===== src/rtl/audio_out_stage.sv =====
// Output stage that buffers stereo samples and feeds the codec write port.
// It primes the buffer before playback, then attenuates/mutes the samples and substitutes silence on underrun.
module audio_out_stage #(
   parameter int DEPTH = 8,
   parameter int PRIME = 4
) (
   input  logic                     clk,
   input  logic                     reset,
   input  logic                     in_valid,
   input  logic [23:0]              in_left,
   input  logic [23:0]              in_right,
   output logic                     in_ready,
   input  logic [2:0]               volume,
   input  logic                     mute,
   input  logic                     write_ready,
   output logic                     write,
   output logic [23:0]              writedata_left,
   output logic [23:0]              writedata_right,
   output logic [$clog2(DEPTH):0]   fill,
   output logic [15:0]              underruns
);

   localparam int AW = $clog2(DEPTH);
   localparam int FW = AW + 1;

   typedef enum logic {FILL, RUN} state_t;

   state_t          state, next_state;
   logic [23:0]     mem_left  [DEPTH];
   logic [23:0]     mem_right [DEPTH];
   logic [AW-1:0]   wr_ptr, rd_ptr;
   logic            push, pop, underrun;

   function automatic logic [23:0] scale(input logic [23:0] s, input logic [2:0] sh,
                                         input logic mu);
      logic signed [23:0] v;
      v = $signed(s) >>> sh;
      return mu ? 24'd0 : v;
   endfunction

   function automatic logic [AW-1:0] ptr_inc(input logic [AW-1:0] p);
      return (p == AW'(DEPTH - 1)) ? '0 : p + 1'b1;
   endfunction

   assign in_ready = (fill != FW'(DEPTH));
   assign push     = in_valid & in_ready;

   // NOTE: every variable gets a default before the case so no latch is inferred.
   always_comb begin
      next_state = state;
      pop        = 1'b0;
      underrun   = 1'b0;
      case (state)
         FILL: if (fill >= FW'(PRIME)) next_state = RUN;
         RUN: begin
            if (write_ready) begin
               if (fill != '0) begin
                  pop = 1'b1;
               end else begin
                  underrun   = 1'b1;
                  next_state = FILL;
               end
            end
         end
         default: next_state = FILL;
      endcase
   end

   // NOTE: the sample storage has no reset; fill and the pointers alone decide what is valid.
   always_ff @(posedge clk) begin
      if (push) begin
         mem_left[wr_ptr]  <= in_left;
         mem_right[wr_ptr] <= in_right;
      end
   end

   // NOTE: sequential state uses non-blocking assignments only.
   always_ff @(posedge clk or posedge reset) begin
      if (reset) begin
         state           <= FILL;
         wr_ptr          <= '0;
         rd_ptr          <= '0;
         fill            <= '0;
         write           <= 1'b0;
         writedata_left  <= '0;
         writedata_right <= '0;
         underruns       <= '0;
      end else begin
         state <= next_state;
         write <= pop | underrun;
         if (push) wr_ptr <= ptr_inc(wr_ptr);
         if (pop)  rd_ptr <= ptr_inc(rd_ptr);
         case ({push, pop})
            2'b10:   fill <= fill + 1'b1;
            2'b01:   fill <= fill - 1'b1;
            default: fill <= fill;
         endcase
         if (pop) begin
            writedata_left  <= scale(mem_left[rd_ptr], volume, mute);
            writedata_right <= scale(mem_right[rd_ptr], volume, mute);
         end else if (underrun) begin
            writedata_left  <= '0;
            writedata_right <= '0;
            if (underruns != 16'hFFFF) underruns <= underruns + 1'b1;
         end
      end
   end

endmodule


===== config.mk =====
export PLATFORM = asap7
export DESIGN_NAME = audio_out_stage
export DESIGN_NICKNAME = d
export VERILOG_FILES = /design/src/rtl/audio_out_stage.sv
export SDC_FILE = /design/constraint.sdc
export NUM_CORES = 1
export LEC_CHECK = 0
export BUFFER_PORTS_ARGS = -buffer_cell BUFx2_ASAP7_75t_R
export CORE_MARGIN = 2.5
export CORE_UTILIZATION = 30
export CORNER = BC
export DETAILED_ROUTE_END_ITERATION = 10
export PLACE_DENSITY = 0.5
export SYNTH_ARGS = -nofsm -noshare
export SYNTH_HDL_FRONTEND = slang
export SYNTH_SLANG_ARGS = --single-unit

===== constraint.sdc =====
# times in ps, capacitances in fF
create_clock -name clk -period 330 [get_ports clk]
set_input_delay 82.5 -clock clk [delete_from_list [all_inputs] [get_ports clk]]
set_output_delay 82.5 -clock clk [all_outputs]
set_load 5 [all_outputs]

## Yosys cells after proc, flatten, opt, wreduce, memory -nomap -nowiden

Memory sizes are Yosys's and may differ from the RTL's.
Cells that the tools add are included.

| cells by class | value |
|---|---|
| $add $sub $neg | 5 |
| order comparisons | 1 |
| equal/unequal tests | 6 |
| shift operators | 2 |
| muxes and demuxes | 19 |
| bitwise operators | 4 |
| reductions and logical operators | 4 |

Operators with widths:

| kind | number |
|---|---|
| 24-bit two-way mux | 5 |
| 24-bit by 3-bit >>> shifter with 24-bit output | 2 |
| 16-bit by 1-bit adder with 16-bit output, second input constant | 1 |
| 16-bit inequality test, second input constant | 1 |
| 1-bit two-way mux | 10 |
| 4-bit case mux with 2 select lines | 1 |
| 3-bit by 1-bit adder with 3-bit output, second input constant | 2 |
| 3-bit equality test, second input constant | 2 |
| 3-bit two-way mux | 2 |
| 4-bit by 1-bit adder with 4-bit output, second input constant | 1 |
| 4-bit by 3-bit greater-or-equal comparator with 1-bit output, second input constant | 1 |
| 4-bit inequality test, second input constant | 1 |
| 2-bit nonzero test | 2 |
| 4-bit nonzero test | 1 |
| 4-bit by 1-bit subtractor with 4-bit output, second input constant | 1 |
| 3-bit AND reduction | 1 |
| 2-bit by 1-bit equality test with 1-bit output, second input constant | 1 |
| 2-bit equality test, second input constant | 1 |
| 1-bit NOT | 2 |
| 1-bit case mux with 2 select lines | 1 |
| 1-bit AND | 1 |
| 1-bit OR | 1 |

| word-level totals | value |
|---|---|
| bits in registers | 76 |
| bits in writable memories | 384 |
| output and inout port bits | 70 |
| memories kept | 2 |

Memories:

| name | depth | bits a word | read ports | clocked after memory_dff | write ports | line | text |
|---|---|---|---|---|---|---|---|
| mem_left | 8 | 24 | 1 | 0 | 1 | 29 | `logic [23:0] mem_left [DEPTH];` |
| mem_right | 8 | 24 | 1 | 0 | 1 | 30 | `logic [23:0] mem_right [DEPTH];` |

## Longest topological paths before layout

| logic depth | value |
|---|---|
| depth after elaboration | 6 |
| gate-level depth with buffers | 10 |

## Worst setup path before layout

No wires, ideal clock.

| timing path | value |
|---|---|
| kind | flip-flop to flip-flop |
| start | register fill[3] |
| end | memory mem_left[7][10] |
| library setup time | 15.1 ps |
| arrival | 247.7 ps |
| required time | 314.9 ps |
| path slack | 67.2 ps |
| stages on the path, launching flop included | 10 |
| path buffers | 3 |
| clock period less this slack | 262.8 ps |
| cells stage by stage | DFFASRHQNx1 -> INVx1 -> NAND2x1 -> AND2x4 -> AND3x1 -> BUFx2 -> BUFx2 -> BUFx2 -> AO21x1 -> OA21x2 |

| between the ends | value |
|---|---|
| cells in the longest elaborated chain, start to end | 4 |

RTL lines:

| what | line | text |
|---|---|---|
| start, declared | 19 | `output logic [$clog2(DEPTH):0] fill,` |
| start signal, assigned | 94 | `2'b10: fill <= fill + 1'b1;` |
| start signal, assigned | 95 | `2'b01: fill <= fill - 1'b1;` |
| start signal, assigned | 96 | `default: fill <= fill;` |
| 4-bit inequality test | 45 | `assign in_ready = (fill != FW'(DEPTH));` |
| named net in_ready | 12 | `output logic in_ready,` |
| 1-bit AND | 46 | `assign push = in_valid & in_ready;` |
| 1-bit two-way mux | 71 | `if (push) begin` |
| 1-bit two-way mux (not written as such) | 72 | `mem_left[wr_ptr] <= in_left;` |
| end, declared | 29 |  |

The timed path passes the listed nets, and every way through them passes these cells.

## Worst setup path after layout

| timing path | value |
|---|---|
| start | register rd_ptr[1] |
| end | register writedata_right[12] |

| between the ends | value |
|---|---|
| cells in the longest elaborated chain, start to end | 4 |

RTL lines:

| what | line | text |
|---|---|---|
| start, declared | 31 | `logic [AW-1:0] wr_ptr, rd_ptr;` |
| start signal, assigned | 92 | `if (pop) rd_ptr <= ptr_inc(rd_ptr);` |
| memory read 8 x 24 bit | - |  |
| 24-bit by 3-bit >>> shifter with 24-bit output | 37 | `v = $signed(s) >>> sh;` |
| 24-bit two-way mux | 38 | `return mu ? 24'd0 : v;` |
| 24-bit two-way mux | 98 | `if (pop) begin` |
| end signal, assigned | 100 | `writedata_right <= scale(mem_right[rd_ptr], volume, mute);` |
| end, declared | 18 | `output logic [23:0] writedata_right,` |

No other way between the ends.
A chain may end at the register's enable or synchronous reset.

==> results.ini <==
[status]
run_status=finished clean

[job]
max_cap_viol_count=0

[timing]
worst_pin_slew_ps=132
setup_violations=0
tns_ps=0
timing.final.crit_share_pct=95.6
max_freq_mhz=3170
rsz0062_at_grt=no
finalCriticalPeriod_ps=315
report.final.slew_viol_count=0
skew_ps=8.67
hold_violations=0
relSlewSlack_pct=58.8

[floorplan]
start_util_pct=30.3
ios=126
core_area_um2=1060
rows=120
die_w_um=37.7
dieArea_um2=1420
die_y_um=37.7

[drt]
via_per_inst=7.70
drc=0
drt-pass1-iter-count=6
drtAntennaViolNets=0
vias=22300
detail_route.wl_per_cell_um=3.01
first_iter_violations=658
wl_mm=8.72

[placed_design]
place_congestion=0.578
hpwl_mm=6.05
portBuffers=125

[global_routing]
grt_usage_pct=7.01
overflow=0
grt_pass1_vias=19500
grt_max_degree=74
grt_pass1_wl_mm=12.5

[critical_path]
critPathLaunchType=flop
critPathRequiredTime_ps=396
critPathCaptureType=flop
arrival_ps=382
critPathSlowestCell=OA211x2
r2r_slack_ps=15
cp_max_fo=73
critPathKind=flop to flop
max_stage_delay_ps=59
worstPathCellList=BUFx6f, OA211x2, OR3x1, AO33x2, AO221x1, AO222x2

[clock_tree]
insertion_delay_ps=77
holdBufCountCts=0
cts_tree=built
numCtsBuffers=25
htreeDepth=1
clock_sinks=460
root_buffer=BUFx8
clkSlewWorstSetupHoldPaths_ps=16
cts.path.max_buffers=3

[yosys]
yosysTopAreaCell=DFFHQNx1
synth_area_per_cell_um2=0.131
ys_ff_latch=460
synth-async-reset-ratio_pct=16.5
yosys_warnings=1
synthDistinctLibCells=41
synth_area_leaders=DFFHQNx1, AO21x1, NOR2x1
syn_area_um2=321
synth_commonest_cells=AO21x1, DFFHQNx1, NOR2x1, INVx1, NAND2x1
synth_top_area_share_pct=34.9
synthFlopType=DFFHQNx1
ys_seq_area_share_pct=43.9
yosysMostFrequentCell=AO21x1
netlist_instances=2454

[pwr]
switching_share_pct=37.2
power.switching_mw=4.66
ir_drop_v=0.0102
p_seq_share_pct=38.0
p_comb_share_pct=49.1
p_leak_nw=202
p_int_mw=7.85
clockPowerShare_pct=13.0
pwr_density_cell_nw_per_um2=36200

[layout]
syn2layout_area_growth_pct=7.85
fin_nets=2630
antenna_cells=0
layout-drive-gt1-share_pct=25.0
utilization_pct=32.7

[worst_hold_path]
hold_class=input port to async pin

[cell usage in the layout, fill, tap and decap left out, drive strengths merged, types with 6 or more instances in the layout]
cell type	count
AND2	44
XNOR2	20
AO221	28
AO32	17
OR4	33
AO33	12
OA211	172
INV	267
AND3	21
OAI21	6
AO21	413
OR3	43
AND4	6
AO22	36
AOI21	6
NOR2	346
OR2	24
DFFHQN	384
BUF	237
TIEHI	76
AO222	27
NAND2	207
OA21	79
DFFASRHQN	76
[layer usage]
metal	vias to the layer above	track usage, %	wire [um]
M7	-	0	0
M6	0	0	0
M5	2	1.40	241
M4	123	2.25	816
M3	1130	13.2	3880
M2	12600	17.4	3790
M1	8478	-	-
[stage by stage]
stage / setup WS [ps] / std cells / hold WS, ps / cell area (um2) / total power, mW
finish: 14.5 / 2894 / 9.55 / 346 / 12.5
global route: 13.4 / 2894 / 4.46 / 346 / 12.9
CTS: 26.0 / 2893 / 1.85 / 346 / 12.5
detailed placement: 30.7 / 2847 / 39.3 / 335 / 10.9
global placement: 29.3 / 2847 / 39.3 / 335 / 10.9
floorplan: 67.2 / 2529 / 37.3 / 324 / 10.0
[state kept, by name, indices dropped and copies added (netlist names)]
| register | count |
|---|---|
| mem_left | 192 |
| mem_right | 192 |
| writedata_left | 24 |
| writedata_right | 24 |
| underruns | 16 |
| fill | 4 |
| rd_ptr | 3 |
| wr_ptr | 3 |
| state | 1 |
| write | 1 |
[power groups by stage]
stage / clock, mW / combinational (mW) / sequential, mW
floorplan: 0 / 5.30 / 4.75
global placement: 0 / 6.09 / 4.83
detailed placement: 0 / 6.11 / 4.83
CTS: 1.65 / 6.14 / 4.76
global route: 1.71 / 6.42 / 4.80
finish: 1.63 / 6.14 / 4.75
[what timing repair did]
item                       in CTS  in global routing
setup endpoints to repair       0                  1
hold endpoints to repair        0                  0
setup buffers                   0                  1
gates resized for setup         0                  0
[cell type report]
type                       count  area (um2)
tie                           76        3.32
fill                        4883         711
timing repair buffer         204        18.2
clock buffer                  33        9.46
multi-input combinational   1552         153
tap                          301        8.78
inverter                     255        11.3
sequential                   460         141
clock inverter                13        1.33
[worst max-delay path: cells and delay by family, from the launching register on]
family / cells / cell delay, ps
AO/OA/AOI/OAI: 4 / 150
buffers and inverters: 1 / 34
flip-flops: 1 / 57
AND/OR/NAND/NOR: 1 / 30
[worst paths after layout]
kind | from | depth (start not counted) | to
min | reset | 2 | underruns[12]$_DFFE_PP0P_
max in group asynchronous | reset | 3 | rd_ptr[1]$_DFFE_PP0P_
max reg2reg | rd_ptr[1]$_DFFE_PP0P_ | 6 | writedata_right[12]$_DFFE_PP0P_
min reg2reg | writedata_left[20]$_DFFE_PP0P_ | 1 | writedata_left[20]$_DFFE_PP0P_
max | rd_ptr[1]$_DFFE_PP0P_ | 6 | writedata_right[12]$_DFFE_PP0P_
min in group clk | in_left[16] | 2 | mem_left[2][16]$_DFFE_PP_
[cell families (layout without fill, tap and decap cells)]
kind of cell           Yosys count  after routing  synth area share, %
buffers and inverters          441            505                 8.51
AO/OA/AOI/OAI                  805            805                 26.4
flip-flops                     460            460                 43.9
other                            1             76               0.0136
AND/OR/NAND/NOR                726            726                 20.1
XOR/XNOR                        21             21                 1.05
No activity file was read; power rests on OpenSTA's default activity.
